Note: the PDK is modified. The flow below ran on ASAP7 with modified .lib files, in which the cells' delays, pin capacitances and power were randomly rescaled. The results are therefore not those of the original ASAP7. The other PDK files (.lef, .gds, wire RC) are unchanged.

===== src/rtl/maze_renderer.sv =====
// maze_renderer: parametrised maze pixel renderer for a 96x64 RGB565 OLED,
// with a player move FSM, wall collision check and goal detection.
module maze_renderer #(
  parameter int          WIDTH     = 96,
  parameter int          HEIGHT    = 64,
  parameter int          COLS      = 7,
  parameter int          ROWS      = 4,
  parameter int          PITCH_X   = 13,
  parameter int          PITCH_Y   = 15,
  parameter int          WALL      = 3,
  parameter int          START_COL = 0,
  parameter int          START_ROW = 0,
  parameter int          GOAL_COL  = 6,
  parameter int          GOAL_ROW  = 3,
  parameter logic [15:0] WALL_C    = 16'hFFFF,
  parameter logic [15:0] BG_C      = 16'h0000,
  parameter logic [15:0] PLAYER_C  = 16'h001F,
  parameter logic [15:0] GOAL_C    = 16'h07E0,
  parameter int          IDX_W     = 13
) (
  input  logic                     clk,
  input  logic                     rst_n,
  input  logic [IDX_W-1:0]         index,
  input  logic                     index_valid,
  output logic [15:0]              data,
  output logic                     data_valid,
  input  logic [(ROWS+1)*COLS-1:0] hwall,
  input  logic [ROWS*(COLS+1)-1:0] vwall,
  input  logic                     move_req,
  input  logic [1:0]               move_dir,
  output logic                     move_ready,
  output logic                     move_done,
  output logic                     move_blocked,
  input  logic                     restart,
  output logic [2:0]               player_col,
  output logic [2:0]               player_row,
  output logic                     won
);

  localparam int XW   = $clog2(WIDTH);
  localparam int YW   = $clog2(HEIGHT);
  localparam int NPIX = WIDTH * HEIGHT;
  localparam int GW   = COLS * PITCH_X + WALL;
  localparam int GH   = ROWS * PITCH_Y + WALL;
  localparam int HN   = (ROWS + 1) * COLS;
  localparam int VN   = ROWS * (COLS + 1);
  localparam int HIW  = $clog2(HN);
  localparam int VIW  = $clog2(VN);

  // ---------------- stage 1 ----------------
  logic [XW-1:0] s1_x;
  logic [YW-1:0] s1_y;
  logic          s1_oob;
  logic          s1_v;

  always_ff @(posedge clk) begin
    if (!rst_n) begin
      s1_v   <= 1'b0;
      s1_x   <= '0;
      s1_y   <= '0;
      s1_oob <= 1'b0;
    end else begin
      s1_v   <= index_valid;
      s1_x   <= XW'(32'(index) % WIDTH);
      s1_y   <= YW'(32'(index) / WIDTH);
      s1_oob <= 32'(index) >= NPIX;
    end
  end

  // ---------------- stage 2 ----------------
  int unsigned    xi, yi, pc_i, pr_i;
  int unsigned    cc, xo, rr, yo;
  logic [HIW-1:0] pix_hidx;
  logic [VIW-1:0] pix_vidx;
  logic [15:0]    pix;

  always_comb begin
    xi       = 32'(s1_x);
    yi       = 32'(s1_y);
    pc_i     = 32'(player_col);
    pr_i     = 32'(player_row);
    cc       = xi / PITCH_X;
    xo       = xi % PITCH_X;
    rr       = yi / PITCH_Y;
    yo       = yi % PITCH_Y;
    pix_hidx = HIW'(rr * COLS + cc);
    pix_vidx = VIW'(rr * (COLS + 1) + cc);
    pix      = BG_C;
    // On the last wall line/column only the wall rules can match
    if (s1_oob || xi >= GW || yi >= GH)
      pix = WALL_C;
    else if (xo < WALL && yo < WALL)
      pix = WALL_C;
    else if (xo < WALL)
      pix = vwall[pix_vidx] ? WALL_C : BG_C;
    else if (yo < WALL)
      pix = hwall[pix_hidx] ? WALL_C : BG_C;
    else if (cc == pc_i && rr == pr_i)
      pix = PLAYER_C;
    else if (cc == GOAL_COL && rr == GOAL_ROW)
      pix = GOAL_C;
  end

  always_ff @(posedge clk) begin
    if (!rst_n) begin
      data       <= '0;
      data_valid <= 1'b0;
    end else begin
      data_valid <= s1_v;
      if (s1_v)
        data <= pix;
    end
  end

  // ---------------- move FSM ----------------
  typedef enum logic [1:0] {
    IDLE,
    CHECK,
    COMMIT
  } state_t;

  state_t         st;
  logic [1:0]     dir_q;
  logic           blk_q;
  logic [2:0]     tcol;
  logic [2:0]     trow;
  logic           chk_blk;
  logic           chk_edge;
  logic           chk_wall;
  logic [2:0]     chk_col;
  logic [2:0]     chk_row;
  logic [HIW-1:0] mv_hidx;
  logic [VIW-1:0] mv_vidx;

  always_comb begin
    chk_col  = player_col;
    chk_row  = player_row;
    chk_edge = 1'b0;
    mv_hidx  = '0;
    mv_vidx  = '0;
    chk_wall = 1'b0;
    unique case (dir_q)
      2'd0: begin
        chk_edge = pr_i == 0;
        mv_hidx  = HIW'(pr_i * COLS + pc_i);
        chk_wall = hwall[mv_hidx];
        chk_row  = player_row - 3'd1;
      end
      2'd1: begin
        chk_edge = pr_i == ROWS - 1;
        mv_hidx  = HIW'((pr_i + 1) * COLS + pc_i);
        chk_wall = hwall[mv_hidx];
        chk_row  = player_row + 3'd1;
      end
      2'd2: begin
        chk_edge = pc_i == 0;
        mv_vidx  = VIW'(pr_i * (COLS + 1) + pc_i);
        chk_wall = vwall[mv_vidx];
        chk_col  = player_col - 3'd1;
      end
      default: begin
        chk_edge = pc_i == COLS - 1;
        mv_vidx  = VIW'(pr_i * (COLS + 1) + pc_i + 1);
        chk_wall = vwall[mv_vidx];
        chk_col  = player_col + 3'd1;
      end
    endcase
    chk_blk = won | chk_edge | chk_wall;
  end

  always_ff @(posedge clk) begin
    if (!rst_n || restart) begin
      st           <= IDLE;
      dir_q        <= 2'd0;
      blk_q        <= 1'b0;
      tcol         <= 3'(START_COL);
      trow         <= 3'(START_ROW);
      move_ready   <= 1'b1;
      move_done    <= 1'b0;
      move_blocked <= 1'b0;
      player_col   <= 3'(START_COL);
      player_row   <= 3'(START_ROW);
      won          <= 1'b0;
    end else begin
      move_done    <= 1'b0;
      move_blocked <= 1'b0;
      unique case (st)
        IDLE: begin
          if (move_req) begin
            dir_q      <= move_dir;
            move_ready <= 1'b0;
            st         <= CHECK;
          end
        end
        CHECK: begin
          blk_q <= chk_blk;
          tcol  <= chk_col;
          trow  <= chk_row;
          st    <= COMMIT;
        end
        COMMIT: begin
          if (!blk_q) begin
            player_col <= tcol;
            player_row <= trow;
            if (tcol == 3'(GOAL_COL) && trow == 3'(GOAL_ROW))
              won <= 1'b1;
          end
          move_done    <= 1'b1;
          move_blocked <= blk_q;
          move_ready   <= 1'b1;
          st           <= IDLE;
        end
        default: st <= IDLE;
      endcase
    end
  end

endmodule


===== config.mk =====
export PLATFORM = asap7
export DESIGN_NAME = maze_renderer
export DESIGN_NICKNAME = d
export VERILOG_FILES = /design/src/rtl/maze_renderer.sv
export SDC_FILE = /design/constraint.sdc
export NUM_CORES = 1
export LEC_CHECK = 0
export BC_NLDM_LIB_FILES = /design/modified/asap7sc7p5t_AO_RVT_FF_nldm_211120.lib /design/modified/asap7sc7p5t_INVBUF_RVT_FF_nldm_220122.lib /design/modified/asap7sc7p5t_OA_RVT_FF_nldm_211120.lib /design/modified/asap7sc7p5t_SIMPLE_RVT_FF_nldm_211120.lib /design/modified/asap7sc7p5t_SEQ_RVT_FF_nldm_220123.lib
export BUFFER_PORTS_ARGS = -buffer_cell BUFx2_ASAP7_75t_R
export CORE_AREA = 1 1 19.2 19.4
export CORNER = BC
export CTS_CLUSTER_SIZE = 25
export DETAILED_ROUTE_END_ITERATION = 10
export DIE_AREA = 0 0 20.2 20.4
export PLACE_DENSITY = 0.49
export RECOVER_POWER = 50
export SLEW_MARGIN = 0
export SYNTH_ARGS = -nofsm -noshare
export SYNTH_HDL_FRONTEND = slang
export SYNTH_SLANG_ARGS = --single-unit
export TNS_END_PERCENT = 50

===== constraint.sdc =====
# times in ps, capacitances in fF
create_clock -name clk -period 340 [get_ports clk]
set_input_delay 85 -clock clk [delete_from_list [all_inputs] [get_ports clk]]
set_output_delay 85 -clock clk [all_outputs]
set_load 0.5 [all_outputs]

===== asap7_excerpts/config.mk =====
# Some lines of asap7/config.mk
# A value set with ?= is a default, which the design's own settings replace.
export DONT_USE_CELLS          = *x1p*_ASAP7* *xp*_ASAP7*
export DONT_USE_CELLS          += SDF* ICG*
export IO_PLACER_H             ?= M4
export IO_PLACER_V             ?= M5
export PLACE_DENSITY ?= 0.60
export MIN_ROUTING_LAYER       ?= M2
export MIN_CLK_ROUTING_LAYER   ?= M4
export MAX_ROUTING_LAYER       ?= M7

===== asap7_excerpts/tech.lef =====
# Some lines of asap7/lef/asap7_tech_1x_201209.lef
LAYER M1
  TYPE ROUTING ;
  DIRECTION VERTICAL ;
  PITCH 0.036 ;
  WIDTH 0.018 ;
END M1
LAYER M2
  TYPE ROUTING ;
  DIRECTION HORIZONTAL ;
  WIDTH 0.018 ;
  PITCH 0.045 0.036 ;
END M2
LAYER M3
  TYPE ROUTING ;
  DIRECTION VERTICAL ;
  PITCH 0.036 ;
  WIDTH 0.018 ;
END M3
LAYER M4
  TYPE ROUTING ;
  DIRECTION HORIZONTAL ;
  PITCH 0.048 ;
  WIDTH 0.024 ;
END M4
LAYER M5
  TYPE ROUTING ;
  DIRECTION VERTICAL ;
  PITCH 0.048 ;
  WIDTH 0.024 ;
END M5
LAYER M6
  TYPE ROUTING ;
  DIRECTION HORIZONTAL ;
  PITCH 0.064 ;
  WIDTH 0.032 ;
END M6
LAYER M7
  TYPE ROUTING ;
  DIRECTION VERTICAL ;
  PITCH 0.064 ;
  WIDTH 0.032 ;
  TYPE ROUTING ;
  DIRECTION VERTICAL ;
END M7
# Some lines of asap7/lef/asap7sc7p5t_28_R_1x_220121a.lef
SITE asap7sc7p5t
  CLASS CORE ;
  SIZE 0.054 BY 0.270 ;
END asap7sc7p5t

===== asap7_excerpts/setRC.tcl =====
# Some lines of asap7/setRC.tcl
# Resistance in kohm and capacitance in fF, per um of wire. Final timing uses extracted values instead.
set_layer_rc -layer M2 -resistance 4.62311E-02 -capacitance 1.84542E-01
set_layer_rc -layer M3 -resistance 3.63251E-02 -capacitance 1.53955E-01
set_layer_rc -layer M4 -resistance 2.03083E-02 -capacitance 1.89434E-01
set_layer_rc -layer M5 -resistance 1.93005E-02 -capacitance 1.71593E-01
set_layer_rc -layer M6 -resistance 1.18619E-02 -capacitance 1.76146E-01
set_layer_rc -layer M7 -resistance 1.25311E-02 -capacitance 1.47030E-01
set_wire_rc -signal -resistance 3.23151E-02 -capacitance 1.73323E-01
set_wire_rc -clock -resistance 5.13971E-02 -capacitance 1.44549E-01

===== asap7_excerpts/modified/cells.lib =====
/* modified .lib (not the original values) */
/* An excerpt, not the whole library; the values are the modified ones that the flow read. It holds,
   for a selection of cell families, the type with the most instances after synthesis of the first
   run. Some cells of the worst setup path after synthesis of the first run are included. Delay
   tables are given for some arcs of that path, cut to the rows and columns near its slews and
   loads. Where several tables fit an arc's edges, the slowest sets its delay; tables that set no
   delay on this path are left out. The other tables are samples, cut to their first index points.
   All files have the units and conditions of the first. Everything else is left out. */
/* /design/modified/asap7sc7p5t_AO_RVT_FF_nldm_211120.lib (modified) */
library (asap7sc7p5t_AO_RVT_FF_nldm_211120) {
  delay_model : table_lookup;
  capacitive_load_unit (1,ff);
  leakage_power_unit : "1pW";
  time_unit : "1ps";
  voltage_unit : "1V";
  nom_voltage : 0.77;
  lu_table_template (delay_template_7x7_x1) {
    variable_1 : input_net_transition;
    variable_2 : total_output_net_capacitance;
  }
  power_lut_template (power_template_7x7_x1) {
    variable_1 : input_transition_time;
    variable_2 : total_output_net_capacitance;
  }
  cell (AO21x1_ASAP7_75t_R) {
    area : 0.08748;
    leakage_power () {
      value : 109.08;
    }
    pin (Y) {
      direction : output;
      function : "(A1 * A2) + (B)";
      internal_power () {
        related_pin : "B";
        when : "(!A1 * !A2)";
        rise_power (power_template_7x7_x1) {
          index_1 ("5, 10");
          index_2 ("0.72, 1.44");
          values ( \
            "0.0884397, 0.0926003", \
            "0.0841932, 0.0876168" \
          );
        }
      }
    }
    pin (A1) {
      direction : input;
      capacitance : 0.558007;
    }
    pin (A2) {
      direction : input;
      capacitance : 0.570756;
    }
    pin (B) {
      direction : input;
      capacitance : 0.571017;
    }
  }
  cell (AO221x1_ASAP7_75t_R) {
    area : 0.1458;
    pin (Y) {
      direction : output;
      function : "(A1 * A2) + (B1 * B2) + (C)";
      timing () {
        related_pin : "B1";
        timing_sense : positive_unate;
        timing_type : combinational;
        when : "(A1 * !A2 * B2 * !C)";
        cell_rise (delay_template_7x7_x1) {
          index_1 ("5, 10");
          index_2 ("0.72, 1.44, 2.88");
          values ( \
            "11.5188, 13.2904, 16.3233", \
            "12.4381, 14.204, 17.2273" \
          );
        }
      }
    }
    pin (A1) {
      direction : input;
      capacitance : 0.471958;
    }
    pin (A2) {
      direction : input;
      capacitance : 0.441191;
    }
    pin (B1) {
      direction : input;
      capacitance : 0.513392;
    }
    pin (B2) {
      direction : input;
      capacitance : 0.483827;
    }
    pin (C) {
      direction : input;
      capacitance : 0.480971;
    }
  }
}
/* /design/modified/asap7sc7p5t_INVBUF_RVT_FF_nldm_220122.lib (modified) */
library (asap7sc7p5t_INVBUF_RVT_FF_nldm_211120) {
  lu_table_template (delay_template_7x7_x1) {
    variable_1 : input_net_transition;
    variable_2 : total_output_net_capacitance;
  }
  cell (BUFx2_ASAP7_75t_R) {
    area : 0.0729;
    leakage_power () {
      value : 159.171;
    }
    pin (Y) {
      direction : output;
      function : "A";
      timing () {
        related_pin : "A";
        timing_sense : positive_unate;
        timing_type : combinational;
        cell_fall (delay_template_7x7_x1) {
          index_1 ("20, 40");
          index_2 ("5.76, 11.52, 23.04");
          values ( \
            "14.9843, 19.2609, 27.61", \
            "18.0925, 22.4252, 30.7849" \
          );
        }
      }
    }
    pin (A) {
      direction : input;
      capacitance : 0.484715;
    }
  }
  cell (INVx1_ASAP7_75t_R) {
    area : 0.04374;
    leakage_power () {
      value : 81.5405;
    }
    pin (Y) {
      direction : output;
      function : "!A";
      timing () {
        related_pin : "A";
        timing_sense : negative_unate;
        timing_type : combinational;
        cell_rise (delay_template_7x7_x1) {
          index_1 ("5, 10");
          index_2 ("0.72, 1.44");
          values ( \
            "3.91253, 5.40021", \
            "5.02593, 6.66703" \
          );
        }
      }
    }
    pin (A) {
      direction : input;
      capacitance : 0.711065;
    }
  }
}
/* /design/modified/asap7sc7p5t_OA_RVT_FF_nldm_211120.lib (modified) */
library (asap7sc7p5t_OA_RVT_FF_nldm_211120) {
  lu_table_template (delay_template_7x7_x1) {
    variable_1 : input_net_transition;
    variable_2 : total_output_net_capacitance;
  }
  power_lut_template (power_template_7x7_x1) {
    variable_1 : input_transition_time;
    variable_2 : total_output_net_capacitance;
  }
  cell (OA211x2_ASAP7_75t_R) {
    area : 0.11664;
    leakage_power () {
      value : 158.213;
    }
    pin (Y) {
      direction : output;
      function : "(A1 * B * C) + (A2 * B * C)";
      timing () {
        related_pin : "A2";
        timing_sense : positive_unate;
        timing_type : combinational;
        cell_rise (delay_template_7x7_x1) {
          index_1 ("5, 10");
          index_2 ("1.44, 2.88");
          values ( \
            "11.3467, 13.0897", \
            "12.0677, 13.7842" \
          );
        }
      }
      internal_power () {
        related_pin : "C";
        when : "(!A1 * A2 * B)";
        rise_power (power_template_7x7_x1) {
          index_1 ("5, 10");
          index_2 ("1.44, 2.88");
          values ( \
            "0.20559, 0.210965", \
            "0.203684, 0.208876" \
          );
        }
      }
    }
    pin (A1) {
      direction : input;
      capacitance : 0.476226;
    }
    pin (A2) {
      direction : input;
      capacitance : 0.501969;
    }
    pin (B) {
      direction : input;
      capacitance : 0.384575;
    }
    pin (C) {
      direction : input;
      capacitance : 0.39359;
    }
  }
}
/* /design/modified/asap7sc7p5t_SIMPLE_RVT_FF_nldm_211120.lib (modified) */
library (asap7sc7p5t_SIMPLE_RVT_FF_nldm_250407) {
  lu_table_template (delay_template_7x7) {
    variable_1 : input_net_transition;
    variable_2 : total_output_net_capacitance;
  }
  cell (AND2x2_ASAP7_75t_R) {
    area : 0.08748;
    cell_leakage_power : 121.548;
    leakage_power () {
      value : 121.548;
    }
    pin (Y) {
      direction : output;
      function : "(A * B)";
    }
    pin (A) {
      direction : input;
      capacitance : 0.605114;
    }
    pin (B) {
      direction : input;
      capacitance : 0.617402;
    }
  }
  cell (AND3x1_ASAP7_75t_R) {
    area : 0.08748;
    pin (Y) {
      direction : output;
      function : "(A * B * C)";
      timing () {
        related_pin : "B";
        timing_sense : positive_unate;
        timing_type : combinational;
        cell_rise (delay_template_7x7) {
          index_1 ("5, 10");
          index_2 ("0.72, 1.44, 2.88");
          values ( \
            "10.0635, 11.6262, 14.2955", \
            "10.6312, 12.1894, 14.8613" \
          );
        }
      }
    }
    pin (A) {
      direction : input;
      capacitance : 0.699055;
    }
    pin (B) {
      direction : input;
      capacitance : 0.655318;
    }
    pin (C) {
      direction : input;
      capacitance : 0.690596;
    }
  }
  cell (FAx1_ASAP7_75t_R) {
    area : 0.20412;
    pin (CON) {
      direction : output;
      function : "(!A * !B) + (!A * !CI) + (!B * !CI)";
    }
    pin (SN) {
      direction : output;
      function : "(A * B * !CI) + (A * !B * CI) + (!A * B * CI) + (!A * !B * !CI)";
      timing () {
        related_pin : "CI";
        timing_sense : non_unate;
        timing_type : combinational;
        cell_fall (delay_template_7x7) {
          index_1 ("10, 20, 40");
          index_2 ("2.88, 5.76, 11.52");
          values ( \
            "57.6478, 95.223, 170.059", \
            "60.8563, 98.4979, 173.358", \
            "67.3487, 105.156, 180.1" \
          );
        }
      }
    }
    pin (A) {
      direction : input;
      capacitance : 1.59376;
    }
    pin (B) {
      direction : input;
      capacitance : 1.74874;
    }
    pin (CI) {
      direction : input;
      capacitance : 1.28801;
    }
  }
  cell (MAJx2_ASAP7_75t_R) {
    area : 0.13122;
    cell_leakage_power : 246.232;
    leakage_power () {
      value : 246.232;
    }
    pin (Y) {
      direction : output;
      function : "(A * B) + (A * C) + (B * C)";
    }
    pin (A) {
      direction : input;
      capacitance : 0.514869;
    }
    pin (B) {
      direction : input;
      capacitance : 0.975546;
    }
    pin (C) {
      direction : input;
      capacitance : 0.840107;
    }
  }
  cell (NAND2x1_ASAP7_75t_R) {
    area : 0.08748;
    cell_leakage_power : 126.329;
    leakage_power () {
      value : 126.329;
    }
    pin (Y) {
      direction : output;
      function : "(!A) + (!B)";
      timing () {
        related_pin : "A";
        timing_sense : negative_unate;
        timing_type : combinational;
        cell_rise (delay_template_7x7) {
          index_1 ("5, 10");
          index_2 ("0.72, 1.44");
          values ( \
            "7.67739, 9.65963", \
            "9.30004, 11.2941" \
          );
        }
      }
    }
    pin (A) {
      direction : input;
      capacitance : 0.906343;
    }
    pin (B) {
      direction : input;
      capacitance : 0.907662;
    }
  }
  cell (NOR2x1_ASAP7_75t_R) {
    area : 0.08748;
    cell_leakage_power : 58.7173;
    leakage_power () {
      value : 58.7173;
    }
    pin (Y) {
      direction : output;
      function : "(!A * !B)";
      timing () {
        related_pin : "A";
        timing_sense : negative_unate;
        timing_type : combinational;
        cell_rise (delay_template_7x7) {
          index_1 ("5, 10");
          index_2 ("0.72, 1.44");
          values ( \
            "5.76612, 7.3715", \
            "6.80184, 8.45846" \
          );
        }
      }
    }
    pin (A) {
      direction : input;
      capacitance : 0.904235;
    }
    pin (B) {
      direction : input;
      capacitance : 0.916478;
    }
  }
  cell (OR3x1_ASAP7_75t_R) {
    area : 0.08748;
    cell_leakage_power : 137.605;
    leakage_power () {
      value : 137.605;
    }
    pin (Y) {
      direction : output;
      function : "(A) + (B) + (C)";
    }
    pin (A) {
      direction : input;
      capacitance : 0.601399;
    }
    pin (B) {
      direction : input;
      capacitance : 0.564132;
    }
    pin (C) {
      direction : input;
      capacitance : 0.594567;
    }
  }
  cell (OR4x1_ASAP7_75t_R) {
    area : 0.10206;
    pin (Y) {
      direction : output;
      function : "(A) + (B) + (C) + (D)";
      timing () {
        related_pin : "A";
        timing_sense : positive_unate;
        timing_type : combinational;
        cell_fall (delay_template_7x7) {
          index_1 ("40, 80");
          index_2 ("0.72, 1.44");
          values ( \
            "20.9285, 22.9749", \
            "25.9824, 28.0125" \
          );
        }
      }
    }
    pin (A) {
      direction : input;
      capacitance : 0.604376;
    }
    pin (B) {
      direction : input;
      capacitance : 0.564553;
    }
    pin (C) {
      direction : input;
      capacitance : 0.563347;
    }
    pin (D) {
      direction : input;
      capacitance : 0.580008;
    }
  }
  cell (XNOR2x2_ASAP7_75t_R) {
    area : 0.16038;
    cell_leakage_power : 217.655;
    leakage_power () {
      value : 217.655;
    }
    pin (Y) {
      direction : output;
      function : "(A * B) + (!A * !B)";
      timing () {
        related_pin : "A";
        timing_sense : non_unate;
        timing_type : combinational;
        cell_rise (delay_template_7x7) {
          index_1 ("5, 10");
          index_2 ("1.44, 2.88");
          values ( \
            "19.4912, 21.6225", \
            "20.5773, 22.7137" \
          );
        }
      }
    }
    pin (A) {
      direction : input;
      capacitance : 0.898259;
    }
    pin (B) {
      direction : input;
      capacitance : 0.841902;
    }
  }
}
/* /design/modified/asap7sc7p5t_SEQ_RVT_FF_nldm_220123.lib (modified) */
library (asap7sc7p5t_SEQ_RVT_FF_nldm_220123) {
  lu_table_template (delay_template_7x7) {
    variable_1 : input_net_transition;
    variable_2 : total_output_net_capacitance;
  }
  power_lut_template (passive_power_template_7x1) {
    variable_1 : input_transition_time;
  }
  cell (DFFHQNx1_ASAP7_75t_R) {
    area : 0.2916;
    leakage_power () {
      value : 348.112;
    }
    pin (QN) {
      direction : output;
      function : "IQN";
      timing () {
        related_pin : "CLK";
        timing_sense : non_unate;
        timing_type : rising_edge;
        cell_rise (delay_template_7x7) {
          index_1 ("5, 10");
          index_2 ("1.44, 2.88, 5.76");
          values ( \
            "28.5564, 32.7503, 39.7701", \
            "29.7369, 33.9356, 40.9712" \
          );
        }
      }
    }
    pin (CLK) {
      direction : input;
      capacitance : 0.595091;
      internal_power () {
        when : "(!D * !QN)";
        fall_power (passive_power_template_7x1) {
          index_1 ("5, 10, 20");
          values ( \
            "0.47446, 0.47063, 0.467221" \
          );
        }
      }
    }
    pin (D) {
      direction : input;
      capacitance : 0.708339;
    }
    ff (IQN,IQNN) {
      clocked_on : "CLK";
      next_state : "!D";
    }
  }
}

(results with the modified .lib)
# The excerpt's cells in the synthesized netlist of the first run
# lib_cell n total_area_um2
set synth_cells_by_type {}
lappend synth_cells_by_type {AO21x1 117 10.235}
lappend synth_cells_by_type {OA211x2 95 11.081}
lappend synth_cells_by_type {INVx1 83 3.630}
lappend synth_cells_by_type {AND2x2 75 6.561}
lappend synth_cells_by_type {NAND2x1 69 6.036}
lappend synth_cells_by_type {BUFx2 69 5.030}
lappend synth_cells_by_type {AND3x1 57 4.986}
lappend synth_cells_by_type {DFFHQNx1 40 11.664}
lappend synth_cells_by_type {NOR2x1 35 3.062}
lappend synth_cells_by_type {OR3x1 35 3.062}
lappend synth_cells_by_type {XNOR2x2 25 4.010}
lappend synth_cells_by_type {AO221x1 18 2.624}
lappend synth_cells_by_type {OR4x1 12 1.225}
lappend synth_cells_by_type {MAJx2 7 0.919}
lappend synth_cells_by_type {FAx1 4 0.816}
lappend synth_cells_by_type {{other types (33)} 176 23.080}
lappend synth_cells_by_type {total 917 98.021}

# Worst setup path after synthesis of the first run, arc by arc
# OpenSTA, ideal clock, no wires.
dict set report synth_path_start {
  path_type {register to register}
  launch_clk_at_ps 0.0
}
# lib_cell pins edge_in_out input_slew_ps fanout load_fF cell_delay_ps out_arrival_ps
set synth_path_arcs {}
lappend synth_path_arcs {DFFHQNx1 CLK->QN rise->rise 0.0 4 2.94 31.7 31.7}
lappend synth_path_arcs {INVx1 A->Y rise->fall 20.2 10 6.63 17.7 49.4}
lappend synth_path_arcs {BUFx2 A->Y fall->fall 26.7 11 8.01 17.7 67.1}
lappend synth_path_arcs {FAx1 A->CON fall->rise 14.3 2 1.60 22.2 89.3}
lappend synth_path_arcs {INVx1 A->Y rise->fall 37.6 1 0.88 7.5 96.8}
lappend synth_path_arcs {NAND2x1 A->Y fall->rise 9.4 1 1.29 10.7 107.5}
lappend synth_path_arcs {FAx1 CI->SN rise->fall 13.2 6 4.16 75.4 182.9}
lappend synth_path_arcs {OR4x1 A->Y fall->fall 65.6 1 0.68 24.0 206.9}
lappend synth_path_arcs {AND3x1 C->Y fall->fall 7.4 1 0.71 7.3 214.3}
lappend synth_path_arcs {INVx1 A->Y fall->rise 3.7 1 0.56 3.3 217.6}
lappend synth_path_arcs {AO21x1 B->Y rise->rise 3.9 1 0.66 6.7 224.2}
lappend synth_path_arcs {AND3x1 B->Y rise->rise 6.0 1 0.40 9.5 233.7}
lappend synth_path_arcs {AO32x1 B2->Y rise->rise 4.4 1 0.51 10.7 244.4}
lappend synth_path_arcs {AO221x1 B1->Y rise->rise 5.9 1 0.50 11.2 255.6}
lappend synth_path_arcs {OA211x2 A2->Y rise->rise 5.8 1 0.71 10.6 266.2}
dict set report synth_capture {
  arrival_time_ps 266.2
  required_ps 328.6
  path_slack_ps 62.4
}

(results with the modified .lib)
==> metrics.md, run 1 <==
| Metric | Value |
|---|---|
| Hold crit path type | reg2reg |
| Clock net sink count | 40 |
| Global route total overflow | 0 |
| Chip Width | 20.2 µm |
| Total nets after synthesis | 1008 |
| DPL Wire Length | 2100 µm |
| Layout area overhead | 8.54% |
| Total core area | around 330 µm² |
| Initial cell density of the core | 0.299 |
| Setup_tns | 0 ps |
| Total number of vias | 8717 |
| Place WS | 35.8 ps |
| Final ANT Viol Nets | 0 |
| FP Rows | 67 |
| Global routing's busiest layer | M2 |
| Top FF cell, synth | DFFHQNx1 |
| Share of layout cells above drive strength 1 | 0.426 |
| TritonRoute pass-1 iters | 4 |
| Register area | 11.7 µm² |
| Max FO, Critical Path | 13 |
| Post-synth top area cell | DFFHQNx1 |
| CP Launch Type | flip-flop |
| Gr usage total | 0.0781 |
| Syn avg cell area | roughly 0.11 µm² |
| Most frequent cell after synthesis | AO21x1 |
| Die area | 412 µm² |
| Largest net degree at the start of global routing | 40 |
| Worst-path clk slew | 14 ps |
| Fmax | 3.30 GHz |
| Synthesized flop and latch total | 40 |
| Synth cell count leaders | AO21x1 (117), OA211x2 (95), INVx1 (83), AND2x2 (75) |
| Max Slew Vio Count | 0 |
| Cell variety after synth | 48 |
| Max cap viols | 0 |
| Gpl congestion | ~0.55 |
| Synth Warn # | 1 |
| Status | finished, final reports clean |
| Max-slew headroom | 0.552 |
| CP arrival | 325 ps |
| Dpl cell area | 105 µm² |
| Design area | approximately 110 µm² |
| CTS HTree Levels | 2 |
| Crit. End Element | flip-flop |
| Diodes inserted | 0 |
| Asr flop ratio synth | 0 |
| Clk Latency, worst-skew pair | between 20 and 30 ps |
| Total power | approximately 0.66 mW |
| DR vias/cell | 7.86 |
| Critical path class | reg2reg |
| Area of the multi-input gates | 76.1 µm² |
| Largest cells by area after synthesis | DFFHQNx1 (12%), OA211x2 (11%), AO21x1 (10%), AND2x2 (6.7%), NAND2x1 (6.2%) |
| Worst path required time | 362 ps |
| Final WS setup | approximately 37 ps |
| Power Density | 6230 mW/mm² |
| Filler instances | 1698 |
| GRT M2 Usage | 0.195 |
| Setup Skew | 1.90 ps |
| Remaining DRCs | 0 |
| Slew @ Worst Pin | roughly 140 ps |
| Sequential-to-total area share from yosys stat | 0.119 |
| Setup Buffers After CTS | 0 |
| Unrepaired setup endpoints after global routing | false |
| Yosys top cell area share | 0.119 |
| Clock tree root driver cell | BUFx4 |
| Final setup fails | 0 |
| Total CTS buffers | 5 |
| CTS-repair resized insts | 0 |
| GR Util M3 | 0.148 |
| Fin crit share | 0.892 |
| NumNets Final | around 1100 |
| Mapped cell area | 98.0 µm² |
| Hold Violations, Final | 0 |
| Final non-filler cell total | roughly 1100 |
| Die height | about 20 µm |
| Peak supply drop | roughly 0.0019 V |
| GR Layer Usage M4 | 0.0201 |
| Post-CTS Hold Fix Bufs | 0 |
| Global-route wire length before repair | between 4000 and 5000 µm |
| LEAKAGE | 114 nW |
| Total wire length | around 2700 µm |
| Clock tree buffer depth | 2 |
| IO Count | 114 |
| Min cycle time layout | between 300 and 400 ps |
| DR WL/cell | 2.44 µm |
| First DRT Iteration DRCs | 272 |
| CTS tree | done |
| Number of port buffers | roughly 110 |
| Placed Cells | 1101 |
| Gate Count Post-Synth | 917 |
| Vias in the first global route | 7806 |
==> area by class of cell <==
type / instances / share of cell area
clock buffer: 6 / 0.00891
clock inverter: 2 / 0.00192
inverter: 84 / 0.0347
multi-input combinational: 711 / 0.716
sequential: 40 / 0.110
tap: 134 / 0.0367
timing repair buffer: 132 / 0.0926
==> logic make-up after synthesis <==
kind of cell / synth area share
AOI/OAI and AO/OA: 0.389
xor gates and xnor gates: 0.0610
adders and majority gates: 0.0177
buffers and inverters: 0.104
DFF: 0.119
and+or+nand+nor: 0.309
==> placed cells by master (no fill, tap or decap), types with 25 or more instances in the layout <==
| cell | netlist | routed |
|---|---|---|
| AND3x1 | 57 | 57 |
| OA21x2 | 28 | 28 |
| XNOR2x2 | 25 | 25 |
| AND2x2 | 75 | 75 |
| OA211x2 | 95 | 95 |
| DFFHQNx1 | 40 | 40 |
| NOR2x1 | 35 | 35 |
| NAND2x1 | 69 | 69 |
| BUFx2 | 69 | 116 |
| INVx1 | 83 | 83 |
| OR3x1 | 35 | 35 |
| AO21x1 | 117 | 117 |
==> stage by stage <==
| stage | hold WS [ps] | util |
|---|---|---|
| CTS | 29.0 | 0.324 |
| global placement | 30.5 | 0.321 |
| floorplan | 28.8 | - |
| global route | 30.2 | 0.324 |
| finish | 29.6 | 0.324 |
| detailed placement | 30.5 | 0.321 |
==> worst paths after layout <==
| check | from | to | slack, ps | depth (start not counted) |
|---|---|---|---|---|
| min | st[0]$_SDFFE_PP0P_ | move_done$_SDFF_PP0_ | 30 | 1 |
| min reg2reg | st[0]$_SDFFE_PP0P_ | move_done$_SDFF_PP0_ | 30 | 1 |
| max | s1_x[6]$_SDFF_PN0_ | data[14]$_SDFFE_PN0P_ | 37 | 15 |
| max reg2reg | s1_x[6]$_SDFF_PN0_ | data[14]$_SDFFE_PN0P_ | 37 | 15 |
==> layer usage <==
layer,part of all wire,wire (µm)
M3,0.46,1250
M7,0,0
M5,0.018,50
M4,0.092,249
M2,0.43,1160
M6,0,0
==> sequential cells by signal, indices dropped and copies added, names as in the netlist, 2 cells and up <==
| signal | flops |
|---|---|
| tcol | 3 |
| s1_y | 6 |
| player_row | 3 |
| st | 2 |
| player_col | 3 |
| s1_x | 7 |
| data | 3 |
| trow | 3 |
| dir_q | 2 |
==> power by group <==
part	leakage, nW	internal (mW)	switching (mW)
Clock	1.94	0.0639	0.0745
Sequential	15.0	0.122	0.0119
Combinational	97.0	0.178	0.213
Total	114	0.363	0.300
==> worst max-delay path: stages, from the launching register on <==
cell and delay, ps:
DFFHQNx1 52, NOR2x1 16, AO221x1 31, NAND2x1 19, INVx1 11, XNOR2x1 19, AND2x2 11, FAx1 15
XNOR2x2 27, XNOR2x2 24, NAND2x1 8, AOI221x1 9, AO31x2 11, AO211x2 13, AO31x2 13, OA211x2 12
No activity file was read; power rests on OpenSTA's default activity.
==> run 2, diff against run 1 <==
--- a/config.mk
+++ b/config.mk
@@ -12,8 +12,8 @@
 export CTS_CLUSTER_SIZE = 25
 export DETAILED_ROUTE_END_ITERATION = 10
 export DIE_AREA = 0 0 20.2 20.4
-export PLACE_DENSITY = 0.49
-export RECOVER_POWER = 50
+export PLACE_DENSITY = 0.51
+export RECOVER_POWER = 100
 export SLEW_MARGIN = 0
 export SYNTH_ARGS = -nofsm -noshare
 export SYNTH_HDL_FRONTEND = slang
==> constraint.sdc (replaced) <==
# times in ps, capacitances in fF
create_clock -name clk -period 270 [get_ports clk]
set_input_delay 67.5 -clock clk [delete_from_list [all_inputs] [get_ports clk]]
set_output_delay 67.5 -clock clk [all_outputs]
set_load 0.5 [all_outputs]
(results with the modified .lib)
==> metrics.md, run 2 (synthesis results as in run 1) <==
| Metric | Value |
|---|---|
| Remaining DRCs | 0 |
| Diodes inserted | 0 |
| Combinational Power Share | 0.600 |
| Status | finished, final reports clean |
| Layout area overhead | 10.9% |
| Chip Width | 20.2 µm |
| Clock tree buffer depth | 2 |
| Biggest regs | s1_x: 7 flops, s1_y: 6 flops |
| Hold depth | 1 |
| Hold Violations, Final | 0 |
| Final ANT Viol Nets | 0 |
| CTS tree | done |
| IO Count | roughly 110 |
| Die area | 412 µm² |
| Reg-to-reg startpoint | s1_x[4]$_SDFF_PN0_ |
| Global-route wire length before repair | 4130 µm |
| Max FO, Critical Path | 8 |
| Total power | 0.858 mW |
| Min cycle time layout | 261 ps |
| Critical path class | reg2reg |
| CP arrival | ~280 ps |
| Slew @ Worst Pin | 92.7 ps |
| Share of layout cells above drive strength 1 | 0.442 |
| CTS HTree Levels | 2 |
| Setup_tns | 0 ps |
| Die height | 20.4 µm |
| Largest Register | s1_x |
| DR WL/cell | 2.42 µm |
| Total core area | between 300 and 400 µm² |
| Max Slew Vio Count | 0 |
| Fin crit share | 0.967 |
| Filler instances | around 1700 |
| Clock Power Share | 0.211 |
| Place WS | 6.17 ps |
| Internal power | 0.470 mW |
| Gr usage total | 0.0782 |
| Total number of vias | about 8900 |
| Peak supply drop | 0.00318 V |
| Vias in the first global route | 7648 |
| Hold endpoint | move_done$_SDFF_PP0_ |
| Worst-path clk slew | 15 ps |
| Crit. End Element | flip-flop |
| Commonest non-fill, non-tap cell in the layout | BUFx2 |
| Number of port buffers | 113 |
| First DRT Iteration DRCs | approximately 250 |
| Clk Latency, worst-skew pair | 28 ps |
| FP Rows | 67 |
| LEAKAGE | 119 nW |
| Area of the multi-input gates | 76.1 µm² |
| Commonest cells after routing, fill and taps aside | BUFx2 (123), AO21x1 (117), OA211x2 (95), INVx1 (81), AND2x2 (75) |
| DPL Wire Length | around 2100 µm |
| Final setup fails | 0 |
| Hold crit path type | reg2reg |
| R2R Setup Slk | around 9 ps |
| Clock net sink count | 40 |
| Switch share | 0.452 |
| Max cap viols | 0 |
| Largest net degree at the start of global routing | 38 |
| Final WS setup | 8.99 ps |
| Total CTS buffers | 5 |
| Global route total overflow | 0 |
| Power Density | 7890 mW/mm² |
| Gpl congestion | 0.576 |
| CTS-repair resized insts | 0 |
| Max-slew headroom | 0.710 |
| Setup Skew | between 1.5 and 2 ps |
| Total wire length | 2740 µm |
| Register area | 11.7 µm² |
| Largest register FFs | 7 |
| Sw power | 0.387 mW |
| Fmax | 3.83 GHz |
| CP Launch Type | flip-flop |
| Unrepaired setup endpoints after global routing | false |
| Finished Core Util | 0.331 |
| Worst path required time | 292 ps |
| Sequential share of power | 0.189 |
| TritonRoute pass-1 iters | 4 |
| Initial cell density of the core | 0.299 |
| NumNets Final | 1089 |
| Worst r2r dst | data[14]$_SDFFE_PN0P_ |
| Setup Buffers After CTS | 0 |
| Min-delay src | st[0]$_SDFFE_PP0P_ |
| Clock tree root driver cell | BUFx4 |
| Post-CTS Hold Fix Bufs | 0 |
| DR vias/cell | between 7 and 8 |
| Reg2Reg Depth | 15 |
[run 2: power by group through the flow]
stage | clock network (mW) | registers [mW] | logic, mW
after floorplan | 0 | 0.166 | 0.419
after global placement | 0 | 0.167 | 0.513
after detailed placement | 0 | 0.167 | 0.512
after CTS | 0.182 | 0.162 | 0.514
after global routing | 0.189 | 0.163 | 0.539
final | 0.181 | 0.162 | 0.514
[run 2: routing by layer]
layer,track usage,wire (µm),vias up
M7,0,0,-
M5,0.0181,68,2
M3,0.149,1250,527
M1,-,-,3461
M2,0.197,1170,4865
M4,0.0157,251,50
M6,0,0,0
[run 2: metrics by stage]
stage	hold WS, ps	std cells	instance area, µm²
6_report	29.9	1133	109
5_1_grt	30.6	1133	109
4_1_cts	29.5	1133	109
3_5_place_dp	30.4	1125	108
3_3_place_gp	30.4	1125	108
2_1_floorplan	28.8	917	98.1
[run 2: worst max-delay path by stage]
stage | from | endpoint | cells after the start
floorplan | player_col[1]$_SDFFE_PP0P_ | blk_q$_SDFFE_PP0P_ | 14
global placement | s1_x[4]$_SDFF_PN0_ | data[14]$_SDFFE_PN0P_ | 15
detailed placement | s1_x[4]$_SDFF_PN0_ | data[14]$_SDFFE_PN0P_ | 15
CTS | s1_x[4]$_SDFF_PN0_ | data[14]$_SDFFE_PN0P_ | 15
global route | s1_x[4]$_SDFF_PN0_ | data[14]$_SDFFE_PN0P_ | 15
finish | s1_x[4]$_SDFF_PN0_ | data[14]$_SDFFE_PN0P_ | 15
[run 2: area by class of cell]
| class | count | share of cell area |
|---|---|---|
| clock inverters | 2 | 0.00188 |
| well taps | 134 | 0.0360 |
| repair buffers | 156 | 0.111 |
| multi-input cells | 711 | 0.701 |
| inverters | 84 | 0.0342 |
| flip-flops and latches | 40 | 0.107 |
| clock buffers | 6 | 0.00872 |
[run 2: worst max-delay path, cell delays in order, from the launching register on]
cell and delay (ps):
DFFHQNx2 41, INVx2 10, AO221x1 21, NAND2x1 14
INVx1 10, XNOR2x1 19, AND2x2 11, FAx1 15
XNOR2x2 27, XNOR2x2 20, NAND2x1 6, AOI221x1 8
AO31x2 11, AO211x2 14, AO31x2 13, OA211x2 12
==> run 3, diff against run 2 <==
--- a/config.mk
+++ b/config.mk
@@ -5,13 +5,14 @@
 export SDC_FILE = /design/constraint.sdc
 export NUM_CORES = 1
 export LEC_CHECK = 0
+export ABC_AREA = 1
 export BC_NLDM_LIB_FILES = /design/modified/asap7sc7p5t_AO_RVT_FF_nldm_211120.lib /design/modified/asap7sc7p5t_INVBUF_RVT_FF_nldm_220122.lib /design/modified/asap7sc7p5t_OA_RVT_FF_nldm_211120.lib /design/modified/asap7sc7p5t_SIMPLE_RVT_FF_nldm_211120.lib /design/modified/asap7sc7p5t_SEQ_RVT_FF_nldm_220123.lib
 export BUFFER_PORTS_ARGS = -buffer_cell BUFx2_ASAP7_75t_R
-export CORE_AREA = 1 1 19.2 19.4
+export CORE_AREA = 1 1 18.2 18.4
 export CORNER = BC
 export CTS_CLUSTER_SIZE = 25
 export DETAILED_ROUTE_END_ITERATION = 10
-export DIE_AREA = 0 0 20.2 20.4
+export DIE_AREA = 0 0 19.2 19.4
 export PLACE_DENSITY = 0.51
 export RECOVER_POWER = 100
 export SLEW_MARGIN = 0
(results with the modified .lib)
==> metrics.md, run 3 <==
| Metric | Value |
|---|---|
| Status | finished, final reports clean |
| Clock tree root driver cell | BUFx4 |
| TritonRoute pass-1 iters | 4 |
| Critical path class | reg2reg |
| DPL Wire Length | 1900 µm |
| Unrepaired setup endpoints after global routing | true |
| Clock Power Share | 0.132 |
| Internal power | ~0.5 mW |
| Register area | 11.7 µm² |
| Fin crit share | 0.972 |
| Cell variety after synth | 36 |
| Max-slew headroom | 0.785 |
| Final WS setup | 7.46 ps |
| Share of layout cells above drive strength 1 | 0.349 |
| Layout area overhead | 16.6% |
| CTS tree | done |
| Hold crit path type | reg2reg |
| Largest register FFs | 7 |
| LEAKAGE | 104 nW |
| Reg2Reg Depth | 20 |
| CTS HTree Levels | 2 |
| Power Density | between 9000 and 10000 mW/mm² |
| DR vias/cell | 7.02 |
| Biggest regs | s1_x: 7 flops, s1_y: 6 flops |
| Design area | 101 µm² |
| Switch share | 0.512 |
| Post-CTS Hold Fix Bufs | 0 |
| Finished Core Util | 0.341 |
| Slew @ Worst Pin | 68.8 ps |
| Sequential-to-total area share from yosys stat | 0.134 |
| Crit. End Element | flip-flop |
| Synth Warn # | 1 |
| Max FO, Critical Path | 5 |
| Die height | 19.4 µm |
| Largest Register | s1_x |
| Yosys top cell area share | 0.134 |
| Initial cell density of the core | 0.293 |
| Syn avg cell area | 0.105 µm² |
| Total number of vias | 7664 |
| Max cap viols | 0 |
| Global route total overflow | 0 |
| Gate Count Post-Synth | 831 |
| Reg-to-reg startpoint | s1_x[6]$_SDFF_PN0_ |
| Worst r2r dst | data[14]$_SDFFE_PN0P_ |
| Clock tree buffer depth | 2 |
| First DRT Iteration DRCs | between 100 and 150 |
| Synthesized flop and latch total | 40 |
| NumNets Final | 1053 |
| Number of port buffers | 113 |
| Placed Cells | 1073 |
| Dpl cell area | 99.5 µm² |
| Diodes inserted | 0 |
| Area of the multi-input gates | 66.0 µm² |
| Sequential share of power | 0.169 |
| CP arrival | 284 ps |
| CP Launch Type | flip-flop |
| Hold endpoint | player_row[0]$_SDFFE_PP0P_ |
| Final setup fails | 0 |
| Total wire length | 2220 µm |
| IO Count | 114 |
| Commonest non-fill, non-tap cell in the layout | BUFx2 |
| Post-synth top area cell | DFFHQNx1 |
| Top FF cell, synth | DFFHQNx1 |
| Chip Width | 19.2 µm |
| Total CTS buffers | 5 |
| Hold depth | 1 |
| Setup Skew | roughly 1.8 ps |
| Max Slew Vio Count | 0 |
| Largest cells by area after synthesis | DFFHQNx1 (13%), OAI21x1 (11%), AO21x1 (11%), AOI21x1 (10%), NOR2x1 (6.0%) |
| Vias in the first global route | just over 7000 |
| Total power | about 0.99 mW |
| Min cycle time layout | 263 ps |
| Peak supply drop | roughly 0.0023 V |
| Combinational Power Share | 0.699 |
| Clk Latency, worst-skew pair | 26 ps |
| Mapped cell area | 86.9 µm² |
| Die area | 372 µm² |
| Final non-filler cell total | 1091 |
| Remaining DRCs | 0 |
| Hold Violations, Final | 0 |
| Most frequent cell after synthesis | INVx1 |
| Min-delay src | trow[0]$_SDFFE_PP0P_ |
| Worst-path clk slew | 14 ps |
| Largest net degree at the start of global routing | 29 |
| Global-route wire length before repair | 3490 µm |
| Total core area | 297 µm² |
| Clock net sink count | 40 |
| Filler instances | 1546 |
| Commonest cells after routing, fill and taps aside | BUFx2 (120), INVx1 (114), AO21x1 (107), OAI21x1 (81), AOI21x1 (76) |
| R2R Setup Slk | 7 ps |
| FP Rows | 64 |
| Synth cell count leaders | INVx1 (116), AO21x1 (107), OAI21x1 (81), AOI21x1 (76), NOR2x1 (60) |
| Gpl congestion | 0.594 |
| Place WS | -0.758 ps |
| Fmax | ~3.8 GHz |
| DR WL/cell | 2.03 µm |
| Final ANT Viol Nets | 0 |
| Gr usage total | 0.0716 |
| Sw power | approximately 0.51 mW |
| Total nets after synthesis | 922 |
| Asr flop ratio synth | 0 |
| Worst path required time | 291 ps |
## run 3: changes by cell type after synthesis, sizes merged, moves of 16 or more
cell and delta:
BUF -30, AND2 -27, AO22 +18, NAND2 -24
OA211 -86, OA21 +21, AND3 -16, XNOR2 -22
NOR2 +30, OAI21 +71, AOI21 +62, OR3 -28
INV +33
## run 3: worst max-delay path: stages, from the launching register on
cell	delay [ps]
DFFHQNx2	39
INVx1	9
BUFx3	9
AOI21x1	8
NAND2x1	10
OAI21x1	10
NAND2x1	10
AOI21x1	7
OAI21x1	13
XOR2x2	26
AND3x1	13
FAx1	32
BUFx3	12
INVx3	4
AOI21x1	7
OA21x2	10
AND3x1	11
AOI21x1	5
OAI21x1	3
AOI21x1	8
AOI21x1	7
## run 3: power by group through the flow
stage                     clock [mW]  sequential [mW]  combinational, mW
after floorplan                    0            0.168              0.563
after global placement             0            0.173              0.681
after detailed placement           0            0.173              0.681
after CTS                      0.135            0.168              0.683
after global routing           0.141            0.169              0.734
final                          0.131            0.168              0.695
## run 3: cell type report
| cell class | instances | area share |
|---|---|---|
| Tap cell | 128 | 0.0369 |
| Clock buffer | 7 | 0.00691 |
| Clock inverter | 1 | 0.000720 |
| Inverter | 117 | 0.0511 |
| Multi-Input combinational cell | 622 | 0.652 |
| Timing Repair Buffer | 176 | 0.137 |
| Sequential cell | 40 | 0.115 |
## run 3: logic make-up (layout without fill, tap and decap cells)
logic type,Yosys count,count (layout),synth area share
buffers and inverters,169,301,0.107
AOI/OAI and AO/OA,368,368,0.464
DFF,40,40,0.134
adders and majority gates,4,4,0.00940
xor gates and xnor gates,23,23,0.0425
and+or+nand+nor,227,227,0.242
## run 3: how the worst max path moves through the flow
stage | startpoint | endpoint | slack, ps
after global routing | s1_x[6]$_SDFF_PN0_ | data[14]$_SDFFE_PN0P_ | -6
after global placement | s1_x[6]$_SDFF_PN0_ | data[14]$_SDFFE_PN0P_ | 3
after CTS | s1_x[3]$_SDFF_PN0_ | data[4]$_SDFFE_PN0P_ | 2
after floorplan | s1_x[6]$_SDFF_PN0_ | data[10]$_SDFFE_PN0P_ | -21
final | s1_x[6]$_SDFF_PN0_ | data[14]$_SDFFE_PN0P_ | 7
after detailed placement | s1_x[3]$_SDFF_PN0_ | data[10]$_SDFFE_PN0P_ | -0.8
## run 3: per-stage QoR
stage / setup TNS (ps) / hold slack (ps)
5_1_grt: -18.0 / 28.3
3_3_place_gp: 0 / 28.8
2_1_floorplan: -63.2 / 25.5
6_report: 0 / 26.9
3_5_place_dp: -1.98 / 28.1
4_1_cts: 0 / 28.0
## run 3: per-layer routing
layer	GRT usage	wire (µm)	part of all wire	vias up
M7	0	0	0	-
M6	0	0	0	0
M5	0.0144	71	0.032	0
M4	0.0148	168	0.076	71
M3	0.146	1080	0.49	393
M2	0.170	894	0.40	4101
M1	-	-	-	3099
## run 3: repair_timing
item / in CTS / in global routing
setup endpoints to repair: 0 / 3
gates resized for setup: 0 / 2
setup buffers: 0 / 10
